--- config.mk ---
export PLATFORM = asap7
export DESIGN_NAME = plb_bram_burst_master
export DESIGN_NICKNAME = d
export VERILOG_FILES = /design/src/rtl/plb_bram_pkg.sv /design/src/rtl/plb_bram_rd_buf.sv /design/src/rtl/plb_bram_burst_master.sv
export SDC_FILE = /design/constraint.sdc
export NUM_CORES = 1
export LEC_CHECK = 0
export ABC_AREA = 1
export BUFFER_PORTS_ARGS = -buffer_cell BUFx4_ASAP7_75t_R
export CORE_AREA = 1 1 20.1 20.3
export CORNER = WC
export CTS_CLUSTER_SIZE = 14
export DETAILED_ROUTE_END_ITERATION = 16
export DIE_AREA = 0 0 21.1 21.3
export GPL_TIMING_DRIVEN = 0
export PLACE_DENSITY_LB_ADDON = 0.15
export SKIP_CTS_REPAIR_TIMING = 1
export SLEW_MARGIN = 20
export SYNTH_ARGS = -nofsm -noshare
export SYNTH_HDL_FRONTEND = slang
export SYNTH_HIERARCHICAL = 1
export SYNTH_MINIMUM_KEEP_SIZE = 0
export SYNTH_SLANG_ARGS = --single-unit
export TNS_END_PERCENT = 20
--- constraint.sdc ---
# times in ps, capacitances in fF
create_clock -name CLK -period 1010 [get_ports CLK]
set_input_delay 50.5 -clock CLK [delete_from_list [all_inputs] [get_ports CLK]]
set_output_delay 50.5 -clock CLK [all_outputs]
set_load 1 [all_outputs]
--- src/rtl/plb_bram_pkg.sv ---
// rtl/plb_bram_pkg.sv - shared types and constants for the PLB BRAM burst master
package plb_bram_pkg;

  typedef enum logic [1:0] {IDLE, WR, RD, DRAIN} state_t;

  localparam int LEN_W = 4;

  // Number of byte-offset address bits dropped when aligning to a BRAM word
  function automatic int align_bits(input int num_we);
    return $clog2(num_we);
  endfunction

endpackage

--- src/rtl/plb_bram_rd_buf.sv ---
// rtl/plb_bram_rd_buf.sv - 2-entry read-return FIFO of {data, last}
module plb_bram_rd_buf #(
  parameter int DW = 64
) (
  input  logic          clk,
  input  logic          rst_n,
  input  logic          push,
  input  logic [DW-1:0] push_data,
  input  logic          push_last,
  input  logic          pop,
  output logic [DW-1:0] head_data,
  output logic          head_last,
  output logic          head_valid,
  output logic [1:0]    count
);

  logic [DW-1:0] data_q [2];
  logic [1:0]    last_q;
  logic          wr_ptr;
  logic          rd_ptr;

  always_ff @(posedge clk or negedge rst_n) begin
    if (!rst_n) begin
      data_q[0] <= '0;
      data_q[1] <= '0;
      last_q    <= '0;
      wr_ptr    <= 1'b0;
      rd_ptr    <= 1'b0;
      count     <= 2'd0;
    end else begin
      if (push) begin
        data_q[wr_ptr] <= push_data;
        last_q[wr_ptr] <= push_last;
        wr_ptr         <= ~wr_ptr;
      end
      if (pop) rd_ptr <= ~rd_ptr;
      case ({push, pop})
        2'b10:   count <= count + 2'd1;
        2'b01:   count <= count - 2'd1;
        default: count <= count;
      endcase
    end
  end

  assign head_data  = data_q[rd_ptr];
  assign head_last  = last_q[rd_ptr];
  assign head_valid = (count != 2'd0);

endmodule

--- src/rtl/plb_bram_burst_master.sv ---
// rtl/plb_bram_burst_master.sv - request/burst sequencer driving BRAM port A
module plb_bram_burst_master
  import plb_bram_pkg::*;
#(
  parameter int C_DWIDTH  = 64,
  parameter int C_AWIDTH  = 32,
  parameter int C_NUM_WE  = 8,
  parameter int C_MEMSIZE = 'h4000
) (
  input  logic                CLK,
  input  logic                RST_N,
  input  logic                req_valid,
  output logic                req_ready,
  input  logic                req_write,
  input  logic [C_AWIDTH-1:0] req_addr,
  input  logic [LEN_W-1:0]    req_len,
  input  logic [C_NUM_WE-1:0] req_be,
  input  logic                wdata_valid,
  output logic                wdata_ready,
  input  logic [C_DWIDTH-1:0] wdata,
  output logic                rdata_valid,
  input  logic                rdata_ready,
  output logic [C_DWIDTH-1:0] rdata,
  output logic                rdata_last,
  output logic                wr_done,
  output logic                BRAM_Rst,
  output logic                BRAM_EN,
  output logic [C_NUM_WE-1:0] BRAM_WEN,
  output logic [C_AWIDTH-1:0] BRAM_Addr,
  output logic [C_DWIDTH-1:0] BRAM_Dout,
  input  logic [C_DWIDTH-1:0] BRAM_Din
);

  localparam int AL = align_bits(C_NUM_WE);
  localparam logic [C_AWIDTH-1:0] ALIGN_MASK = ~C_AWIDTH'((1 << AL) - 1);
  localparam logic [C_AWIDTH-1:0] WRAP_MASK  = C_AWIDTH'(C_MEMSIZE - 1);

  function automatic logic [C_AWIDTH-1:0] next_addr(input logic [C_AWIDTH-1:0] a);
    return (a & ~WRAP_MASK) | ((a + C_AWIDTH'(C_NUM_WE)) & WRAP_MASK);
  endfunction

  state_t              state;
  logic [C_AWIDTH-1:0] cur_addr;
  logic [LEN_W-1:0]    beats_left;
  logic [C_NUM_WE-1:0] be_q;
  logic                en_rd, en_last;   // read beat on BRAM_EN this cycle
  logic                p1_rd, p1_last;   // read data presented on BRAM_Din this cycle
  logic                wr_last;
  logic [1:0]          buf_count;
  logic [2:0]          load;
  logic                pop, accept, wbeat, can_issue;
  logic [C_AWIDTH-1:0] aligned;

  assign BRAM_Rst = ~RST_N;
  assign pop      = rdata_valid & rdata_ready;
  assign accept   = req_valid & req_ready;
  assign wbeat    = wdata_valid & wdata_ready;
  assign aligned  = req_addr & ALIGN_MASK;

  // Buffered plus outstanding reads, after this cycle's pop, must leave a slot free
  assign load      = {1'b0, buf_count} - {2'b0, pop} + {2'b0, en_rd} + {2'b0, p1_rd};
  assign can_issue = (load < 3'd2);

  plb_bram_rd_buf #(.DW(C_DWIDTH)) u_rd_buf (
    .clk        (CLK),
    .rst_n      (RST_N),
    .push       (p1_rd),
    .push_data  (BRAM_Din),
    .push_last  (p1_last),
    .pop        (pop),
    .head_data  (rdata),
    .head_last  (rdata_last),
    .head_valid (rdata_valid),
    .count      (buf_count)
  );

  always_ff @(posedge CLK or negedge RST_N) begin
    if (!RST_N) begin
      state       <= IDLE;
      req_ready   <= 1'b0;
      wdata_ready <= 1'b0;
      wr_done     <= 1'b0;
      wr_last     <= 1'b0;
      BRAM_EN     <= 1'b0;
      BRAM_WEN    <= '0;
      BRAM_Addr   <= '0;
      BRAM_Dout   <= '0;
      cur_addr    <= '0;
      beats_left  <= '0;
      be_q        <= '0;
      en_rd       <= 1'b0;
      en_last     <= 1'b0;
      p1_rd       <= 1'b0;
      p1_last     <= 1'b0;
    end else begin
      p1_rd    <= en_rd;
      p1_last  <= en_last;
      wr_done  <= wr_last;
      wr_last  <= 1'b0;
      BRAM_EN  <= 1'b0;
      BRAM_WEN <= '0;
      en_rd    <= 1'b0;
      en_last  <= 1'b0;
      case (state)
        IDLE: begin
          req_ready <= 1'b1;
          if (accept) begin
            req_ready  <= 1'b0;
            be_q       <= req_be;
            beats_left <= req_len;
            if (req_write) begin
              cur_addr    <= aligned;
              wdata_ready <= 1'b1;
              state       <= WR;
            end else begin
              // First read beat goes out on the accept edge to keep latency at 2
              BRAM_EN   <= 1'b1;
              BRAM_Addr <= aligned;
              en_rd     <= 1'b1;
              en_last   <= (req_len == '0);
              cur_addr  <= next_addr(aligned);
              state     <= (req_len == '0) ? DRAIN : RD;
            end
          end
        end
        WR: begin
          if (wbeat) begin
            BRAM_EN   <= 1'b1;
            BRAM_WEN  <= be_q;
            BRAM_Addr <= cur_addr;
            BRAM_Dout <= wdata;
            cur_addr  <= next_addr(cur_addr);
            if (beats_left == '0) begin
              wr_last     <= 1'b1;
              wdata_ready <= 1'b0;
              req_ready   <= 1'b1;
              state       <= IDLE;
            end else begin
              beats_left <= beats_left - LEN_W'(1);
            end
          end
        end
        RD: begin
          if (can_issue) begin
            BRAM_EN    <= 1'b1;
            BRAM_Addr  <= cur_addr;
            en_rd      <= 1'b1;
            en_last    <= (beats_left == LEN_W'(1));
            cur_addr   <= next_addr(cur_addr);
            beats_left <= beats_left - LEN_W'(1);
            if (beats_left == LEN_W'(1)) state <= DRAIN;
          end
        end
        DRAIN: begin
          if (!en_rd && !p1_rd && buf_count == 2'd0) begin
            req_ready <= 1'b1;
            state     <= IDLE;
          end
        end
        default: state <= IDLE;
      endcase
    end
  end

endmodule

--- asap7_excerpts/config.mk ---
# Excerpt of asap7/config.mk
# A value set with ?= is a default, which the design's own settings replace.
export DONT_USE_CELLS          = *x1p*_ASAP7* *xp*_ASAP7*
export DONT_USE_CELLS          += SDF* ICG*
export IO_PLACER_H             ?= M4
export IO_PLACER_V             ?= M5
export PLACE_DENSITY ?= 0.60
export MIN_ROUTING_LAYER       ?= M2
export MIN_CLK_ROUTING_LAYER   ?= M4
export MAX_ROUTING_LAYER       ?= M7
--- asap7_excerpts/tech.lef ---
# Excerpt of asap7/lef/asap7_tech_1x_201209.lef
LAYER M1
  TYPE ROUTING ;
  DIRECTION VERTICAL ;
  PITCH 0.036 ;
  WIDTH 0.018 ;
END M1
LAYER M2
  TYPE ROUTING ;
  DIRECTION HORIZONTAL ;
  WIDTH 0.018 ;
  PITCH 0.045 0.036 ;
END M2
LAYER M3
  TYPE ROUTING ;
  DIRECTION VERTICAL ;
  PITCH 0.036 ;
  WIDTH 0.018 ;
END M3
LAYER M4
  TYPE ROUTING ;
  DIRECTION HORIZONTAL ;
  PITCH 0.048 ;
  WIDTH 0.024 ;
END M4
LAYER M5
  TYPE ROUTING ;
  DIRECTION VERTICAL ;
  PITCH 0.048 ;
  WIDTH 0.024 ;
END M5
LAYER M6
  TYPE ROUTING ;
  DIRECTION HORIZONTAL ;
  PITCH 0.064 ;
  WIDTH 0.032 ;
END M6
LAYER M7
  TYPE ROUTING ;
  DIRECTION VERTICAL ;
  PITCH 0.064 ;
  WIDTH 0.032 ;
  TYPE ROUTING ;
  DIRECTION VERTICAL ;
END M7
# Excerpt of asap7/lef/asap7sc7p5t_28_R_1x_220121a.lef
SITE asap7sc7p5t
  CLASS CORE ;
  SIZE 0.054 BY 0.270 ;
END asap7sc7p5t
--- asap7_excerpts/setRC.tcl ---
# Excerpt of asap7/setRC.tcl
# kohm/um and fF/um, for estimates until the routed wires are extracted.
set_layer_rc -layer M2 -resistance 4.62311E-02 -capacitance 1.84542E-01
set_layer_rc -layer M3 -resistance 3.63251E-02 -capacitance 1.53955E-01
set_layer_rc -layer M4 -resistance 2.03083E-02 -capacitance 1.89434E-01
set_layer_rc -layer M5 -resistance 1.93005E-02 -capacitance 1.71593E-01
set_layer_rc -layer M6 -resistance 1.18619E-02 -capacitance 1.76146E-01
set_layer_rc -layer M7 -resistance 1.25311E-02 -capacitance 1.47030E-01
set_wire_rc -signal -resistance 3.23151E-02 -capacitance 1.73323E-01
set_wire_rc -clock -resistance 5.13971E-02 -capacitance 1.44549E-01
--- asap7_excerpts/cells.lib ---
/* An excerpt, not the whole library; the values are those that the flow read. Cells: for some kinds
   of gate, the type with the most total area after synthesis. Some cells of the worst setup path
   after layout are included. Delay tables are given for some arcs of that path, cut to the rows and
   columns near its slews and loads. Where several tables fit an arc's edges, the slowest sets its
   delay; tables that set no delay on this path are left out. Units and nominal conditions, the same
   in each file, are given once. Everything else is left out. */
/* asap7/lib/NLDM/asap7sc7p5t_AO_RVT_SS_nldm_211120.lib.gz */
library (asap7sc7p5t_AO_RVT_SS_nldm_211120) {
  delay_model : table_lookup;
  capacitive_load_unit (1,ff);
  leakage_power_unit : "1pW";
  time_unit : "1ps";
  voltage_unit : "1V";
  nom_temperature : 100;
  nom_voltage : 0.63;
  operating_conditions (PVT_0P63V_100C) {
    process : 1;
    temperature : 100;
    voltage : 0.63;
  }
  cell (AO21x1_ASAP7_75t_R) {
    area : 0.08748;
    leakage_power () {
      value : 1595.57;
    }
    pin (Y) {
      direction : output;
      function : "(A1 * A2) + (B)";
      max_capacitance : 46.08;
    }
    pin (A1) {
      direction : input;
      capacitance : 0.514506;
    }
    pin (A2) {
      direction : input;
      capacitance : 0.528252;
    }
    pin (B) {
      direction : input;
      capacitance : 0.529141;
    }
  }
}
/* asap7/lib/NLDM/asap7sc7p5t_INVBUF_RVT_SS_nldm_220122.lib.gz */
library (asap7sc7p5t_INVBUF_RVT_SS_nldm_211120) {
  lu_table_template (delay_template_7x7_x1) {
    variable_1 : input_net_transition;
    variable_2 : total_output_net_capacitance;
  }
  cell (BUFx4f_ASAP7_75t_R) {
    area : 0.11664;
    pin (Y) {
      direction : output;
      function : "A";
      max_capacitance : 184.32;
      timing () {
        related_pin : "A";
        timing_sense : positive_unate;
        timing_type : combinational;
        cell_fall (delay_template_7x7_x1) {
          index_1 ("10, 20, 40, 80");
          index_2 ("2.88, 5.76, 11.52");
          values ( \
            "27.8293, 32.3854, 40.1994", \
            "31.4615, 36.0107, 43.8242", \
            "38.3985, 42.9951, 50.8029", \
            "48.8847, 53.7715, 61.8424" \
          );
        }
      }
    }
    pin (A) {
      direction : input;
      capacitance : 0.948612;
    }
  }
  cell (INVx1_ASAP7_75t_R) {
    area : 0.04374;
    leakage_power () {
      value : 707.158;
    }
    pin (Y) {
      direction : output;
      function : "!A";
      max_capacitance : 46.08;
    }
    pin (A) {
      direction : input;
      capacitance : 0.578766;
    }
  }
}
/* asap7/lib/NLDM/asap7sc7p5t_OA_RVT_SS_nldm_211120.lib.gz */
library (asap7sc7p5t_OA_RVT_SS_nldm_211120) {
  lu_table_template (delay_template_7x7_x1) {
    variable_1 : input_net_transition;
    variable_2 : total_output_net_capacitance;
  }
  cell (OAI21x1_ASAP7_75t_R) {
    area : 0.11664;
    pin (Y) {
      direction : output;
      function : "(!A1 * !A2) + (!B)";
      max_capacitance : 46.08;
      timing () {
        related_pin : "B";
        timing_sense : negative_unate;
        timing_type : combinational;
        when : "(!A1 * A2)";
        cell_rise (delay_template_7x7_x1) {
          index_1 ("10, 20");
          index_2 ("0.72, 1.44");
          values ( \
            "10.0021, 12.4443", \
            "13.127, 16.0985" \
          );
        }
      }
    }
    pin (A1) {
      direction : input;
      capacitance : 1.02824;
    }
    pin (A2) {
      direction : input;
      capacitance : 0.874367;
    }
    pin (B) {
      direction : input;
      capacitance : 1.16756;
    }
  }
}
/* asap7/lib/NLDM/asap7sc7p5t_SEQ_RVT_SS_nldm_220123.lib */
library (asap7sc7p5t_SEQ_RVT_SS_nldm_220123) {
  lu_table_template (delay_template_7x7) {
    variable_1 : input_net_transition;
    variable_2 : total_output_net_capacitance;
  }
  cell (DFFASRHQNx1_ASAP7_75t_R) {
    area : 0.37908;
    leakage_power () {
      value : 4004.39;
    }
    pin (QN) {
      direction : output;
      function : "IQN";
      max_capacitance : 46.08;
      timing () {
        related_pin : "CLK";
        timing_sense : non_unate;
        timing_type : rising_edge;
        cell_fall (delay_template_7x7) {
          index_1 ("20, 40");
          index_2 ("1.44, 2.88, 5.76, 11.52");
          values ( \
            "95.2297, 109.433, 129.978, 162.66", \
            "102.134, 116.347, 136.878, 169.595" \
          );
        }
      }
    }
    pin (CLK) {
      direction : input;
      capacitance : 0.433982;
    }
    pin (D) {
      direction : input;
      capacitance : 0.527811;
    }
    pin (RESETN) {
      direction : input;
      capacitance : 0.704025;
    }
    pin (SETN) {
      direction : input;
      capacitance : 1.02641;
    }
    ff (IQN,IQNN) {
      clear : "!SETN";
      clocked_on : "CLK";
      next_state : "!D";
      preset : "!RESETN";
    }
  }
}
/* asap7/lib/NLDM/asap7sc7p5t_SIMPLE_RVT_SS_nldm_211120.lib.gz */
library (asap7sc7p5t_SIMPLE_RVT_SS_nldm_211120) {
  lu_table_template (delay_template_7x7_x1) {
    variable_1 : input_net_transition;
    variable_2 : total_output_net_capacitance;
  }
  cell (NAND2x1_ASAP7_75t_R) {
    area : 0.08748;
    leakage_power () {
      value : 1019.9;
    }
    pin (Y) {
      direction : output;
      function : "(!A) + (!B)";
      max_capacitance : 46.08;
    }
    pin (A) {
      direction : input;
      capacitance : 0.924899;
    }
    pin (B) {
      direction : input;
      capacitance : 0.924444;
    }
  }
  cell (NOR2x1_ASAP7_75t_R) {
    area : 0.08748;
    leakage_power () {
      value : 1352.53;
    }
    pin (Y) {
      direction : output;
      function : "(!A * !B)";
      max_capacitance : 46.08;
    }
    pin (A) {
      direction : input;
      capacitance : 0.940205;
    }
    pin (B) {
      direction : input;
      capacitance : 0.955654;
    }
  }
  cell (OR2x2_ASAP7_75t_R) {
    area : 0.08748;
    pin (Y) {
      direction : output;
      function : "(A) + (B)";
      max_capacitance : 92.16;
      timing () {
        related_pin : "B";
        timing_sense : positive_unate;
        timing_type : combinational;
        cell_fall (delay_template_7x7_x1) {
          index_1 ("40, 80");
          index_2 ("1.44, 2.88");
          values ( \
            "45.0362, 50.2291", \
            "54.9314, 60.3567" \
          );
        }
      }
    }
    pin (A) {
      direction : input;
      capacitance : 0.473034;
    }
    pin (B) {
      direction : input;
      capacitance : 0.486821;
    }
  }
  cell (XOR2x2_ASAP7_75t_R) {
    area : 0.16038;
    pin (Y) {
      direction : output;
      function : "(A * !B) + (!A * B)";
      max_capacitance : 92.16;
      timing () {
        related_pin : "A";
        timing_sense : positive_unate;
        timing_type : combinational;
        when : "!B";
        cell_fall (delay_template_7x7_x1) {
          index_1 ("20, 40");
          index_2 ("1.44, 2.88, 5.76");
          values ( \
            "43.9556, 49.5256, 58.5288", \
            "50.4115, 55.9178, 64.9187" \
          );
        }
      }
    }
    pin (A) {
      direction : input;
      capacitance : 0.847255;
    }
    pin (B) {
      direction : input;
      capacitance : 0.901156;
    }
  }
}
# The excerpt's cells in the synthesized netlist
[synth_cell_usage]
columns = ["cell", "count", "total_area_um2"]
rows = [
  ["DFFASRHQNx1", 293, 111.070],
  ["AO21x1", 269, 23.532],
  ["NOR2x1", 192, 16.796],
  ["INVx1", 251, 10.979],
  ["NAND2x1", 103, 9.010],
  ["OAI21x1", 76, 8.865],
  ["XOR2x2", 8, 1.283],
  ["BUFx4f", 5, 0.583],
  ["OR2x2", 5, 0.437],
  ["other types (23)", 331, 31.945],
  ["all cells", 1533, 214.501],
]

# Cell delays on the worst setup path of the routed design
# Extracted parasitics: loads include the wires, and delays are computed at the effective capacitance, not at the whole load.
[layout_launch]
path_type = "reg-to-reg"
launch_clock_arrival_ps = 139.5
[layout_path_arcs]
columns = ["cell", "arc", "edges", "input_wire_delay_ps", "input_transition_ps", "load_cap_fF", "cell_delay_ps", "t_out_ps"]
rows = [
  ["DFFASRHQNx1", "CLK -> QN", "rise -> fall", 0.0, 21.5, 3.82, 116.4, 255.9],
  ["NAND2x1", "A -> Y", "fall -> rise", 0.4, 70.9, 2.44, 49.4, 305.7],
  ["NAND2x2", "A -> Y", "rise -> fall", 0.3, 56.9, 3.87, 27.5, 333.5],
  ["XOR2x2", "A -> Y", "fall -> fall", 0.3, 29.5, 1.30, 46.5, 380.3],
  ["OAI21x1", "B -> Y", "fall -> rise", 0.1, 18.4, 1.25, 14.7, 395.2],
  ["AOI21x1", "A2 -> Y", "rise -> fall", 0.2, 38.0, 0.99, 19.7, 415.0],
  ["OAI21x1", "A2 -> Y", "fall -> rise", 0.1, 25.3, 3.78, 39.6, 454.7],
  ["OAI21x1", "A2 -> Y", "rise -> fall", 0.5, 66.3, 3.20, 36.7, 491.9],
  ["OR2x2", "B -> Y", "fall -> fall", 0.3, 45.0, 0.76, 43.8, 536.0],
  ["BUFx3", "A -> Y", "fall -> fall", 0.1, 14.5, 8.29, 40.9, 577.0],
  ["BUFx4f", "A -> Y", "fall -> fall", 1.2, 36.7, 11.45, 48.8, 626.9],
  ["OAI21x1", "A2 -> Y", "fall -> rise", 1.3, 37.8, 0.88, 23.7, 651.8],
]
[layout_capture]
t_arrival_ps = 651.9
required_ps = 1110.3
slack_ps = 458.3

==> results.json <==
{
  "worstPathArrival_ps": 652,
  "run_status": "completed",
  "cp-start-kind": "flip-flop",
  "tightest_slew_ps": 153.9,
  "busiest_layer": "M2",
  "clock_path_buffers": 3,
  "slew_violations": 0,
  "fillers": 1530,
  "synth_area_leaders": "DFFASRHQNx1 (52%), AO21x1 (11%), NOR2x1 (7.8%), INVx1 (5.1%), NAND2x1 (4.2%)",
  "io_buffers": 349,
  "rsz0062_at_grt": "no",
  "grt_first_pass_wirelength_um": 7941,
  "setup_violations": 0,
  "peakVddDrop_v": 0.002444,
  "die_h_um": 21.30,
  "dieWidth_um": 21.10,
  "yosys_warnings": 33,
  "wl_m3_um": 3167,
  "holdWs_ps": 7.474,
  "htreeDepth": 2,
  "tns_ps": 0,
  "place_hpwl_um": 3861,
  "vias": 18390,
  "synthCells": 1533,
  "m2_length_um": 1713,
  "yosys.area.top_type": "DFFASRHQNx1",
  "drt_iter0_drc": 438,
  "maxCapViolCount": 0,
  "yosys_register_bits": 293,
  "final-seq-area_um2": 111.1,
  "core_area_um2": 365.4,
  "ios": 353,
  "critical_path_class": "flip-flop to flip-flop",
  "vias_per_cell": 6.776,
  "path_clk_slew_ps": 23,
  "total_power_mw": 1.652,
  "post-route-period-util_pct": 54.62,
  "endpoint_kind": "flip-flop",
  "wl_per_cell_um": 2.207,
  "hold_path_class": "input pin to flip-flop",
  "multi_input_area_um2": 83.43,
  "grt.m2_usage_pct": 28.59,
  "numCtsBuffers": 36,
  "grt_pass1_vias": 15430,
  "syn2layout_area_growth_pct": 40.93,
  "grt_max_degree": 75,
  "synth_top_area_share_pct": 51.78,
  "rows": 71,
  "grt-ovfl-total": 0,
  "drt-total-wl_um": 5990,
  "power_density_nw_per_um2": 5465,
  "clk_latency_ps": 142,
  "dieArea_um2": 449.4,
  "slew_headroom_pct": 51.92,
  "synth_seq_area_share_pct": 51.78,
  "start_util_pct": 58.70,
  "clock_tree.root_cell": "BUFx4",
  "cts.sinks": 293,
  "m3_usage_pct": 27.83,
  "period_needed_ps": 551.7,
  "cts_tree": "done",
  "hold_viol_final": 0,
  "ys_types": 32,
  "rrSetupSlack_ps": 458,
  "avgSynthCellArea_um2": 0.1399,
  "ant_nets": 0,
  "drc_errors": 0,
  "nets": 2731,
  "critPathMaxFanout": 10,
  "use_m4_pct": 5.603,
  "wl_m4_um": 807,
  "worstPathRequired_ps": 1110,
  "synth_area_um2": 214.5,
  "dr.pass1.iters": 4,
  "gp_congestion": 0.5991,
  "finClkSkew_ps": 12.09,
  "grtUsageTotal_pct": 13.57,
  "leakage_nw": 3085,
  "max_freq_mhz": 1813,
  "drive_gt1_share_pct": 37.09,
  "diodes": 0
}
-- layout by cell type, fill, tap and decap left out, drive strengths merged, types with 8 or more instances in the layout --
cell,n
DFFASRHQN,293
TIEHI,293
XOR2,8
INV,258
OA21,70
NAND2,108
AND3,100
NOR2,193
AOI21,15
OAI21,76
BUF,844
AO21,269
-- stage by stage --
| stage | util [%] | instances | instance area [um^2] | worst slack, ps |
|---|---|---|---|---|
| floorplan | - | 1824 | 227.2 | 511.8 |
| global placement | 73.06 | 2315 | 267.0 | 295.3 |
| finish | 82.72 | 2714 | 302.3 | 458.3 |
| global route | 82.72 | 2714 | 302.3 | 432.9 |
| detailed placement | 73.59 | 2319 | 268.9 | 469.4 |
| CTS | 75.96 | 2376 | 277.6 | 456.9 |
-- registers in the layout, summed over array words and instances (netlist names), 2 cells and up --
| name | cells |
|---|---|
| u_rd_buf/count | 2 |
| cur_addr | 32 |
| BRAM_Dout | 64 |
| be_q | 8 |
| BRAM_Addr | 32 |
| u_rd_buf/data_q | 128 |
| u_rd_buf/last_q | 2 |
| beats_left | 4 |
| state | 2 |
| BRAM_WEN | 8 |
-- cells in the mapped netlist --
| cell | number |
|---|---|
| BUFx4f | 5 |
| AO21x1 | 269 |
| OR2x2 | 5 |
| NAND3x2 | 1 |
| OAI22x1 | 2 |
| XNOR2x2 | 4 |
| NAND3x1 | 4 |
| OR3x1 | 7 |
| AOI21x1 | 15 |
| AND2x2 | 7 |
| NOR2x2 | 1 |
| NOR3x1 | 5 |
| BUFx2 | 57 |
| AO32x1 | 2 |
| NAND2x1 | 103 |
| OR5x1 | 1 |
| AND4x1 | 4 |
| OR4x1 | 1 |
| INVx1 | 251 |
| OA21x2 | 70 |
| INVx2 | 7 |
| NOR2x1 | 192 |
| DFFASRHQNx1 | 293 |
| TIEHIx1 | 2 |
| OA211x2 | 2 |
| BUFx12f | 1 |
| BUFx6f | 11 |
| BUFx3 | 22 |
| AND3x1 | 100 |
| OAI21x1 | 76 |
| NAND2x2 | 5 |
| XOR2x2 | 8 |
-- worst paths after layout --
check                                  startpoint                   to  cells after the start
worst max-delay path            u_rd_buf/count[1]         BRAM_Addr[0]                     11
worst min-delay path                 req_addr[30]        BRAM_Addr[30]                      5
worst max register to register  u_rd_buf/count[1]         BRAM_Addr[0]                     11
worst min register to register            en_last              p1_last                      1
max in group asynchronous                   RST_N          cur_addr[5]                      9
min in group asynchronous                   RST_N  u_rd_buf/data_q[92]                      6
-- power breakdown --
| group | switching (mW) | internal (mW) | total (mW) | leakage, nW |
|---|---|---|---|---|
| sequential | 0.0777 | 0.448 | 0.526 | 688 |
| clock | 0.0941 | 0.126 | 0.220 | 159 |
| combinational | 0.446 | 0.457 | 0.906 | 2240 |
-- logic make-up (layout without fill, tap and decap cells) --
| kind of cell | after synthesis | in the layout | share of synthesized area [%] |
|---|---|---|---|
| XOR/XNOR | 12 | 12 | 0.8972 |
| AO/OA/AOI/OAI | 436 | 436 | 19.60 |
| buffers and inverters | 354 | 1102 | 9.285 |
| other | 2 | 293 | 0.04078 |
| flip-flops | 293 | 293 | 51.78 |
| AND/OR/NAND/NOR | 436 | 436 | 18.39 |
-- critical path, cell delays in order, from the launching register on --
cell and delay (ps):
DFFASRHQNx1 116, NAND2x1 49, NAND2x2 28, XOR2x2 46
OAI21x1 15, AOI21x1 20, OAI21x1 40, OAI21x1 37
OR2x2 44, BUFx3 41, BUFx4f 49, OAI21x1 24
-- layer usage --
| metal | vias to the layer above | part of all wire (%) |
|---|---|---|
| M1 | 6580 | - |
| M2 | 9732 | 29 |
| M3 | 1777 | 53 |
| M4 | 302 | 13 |
| M5 | 0 | 5.0 |
| M6 | 0 | 0 |
| M7 | - | 0 |
-- cell type report --
type / count / area share (%)
Buffer: 96 / 2.822
Timing Repair Buffer: 691 / 20.59
Sequential cell: 293 / 36.74
Inverter: 258 / 3.767
Clock buffer: 57 / 2.870
Tie cell: 293 / 4.240
Multi-Input combinational cell: 884 / 27.60
Tap cell: 142 / 1.370
(Power assumes the default switching activity.)
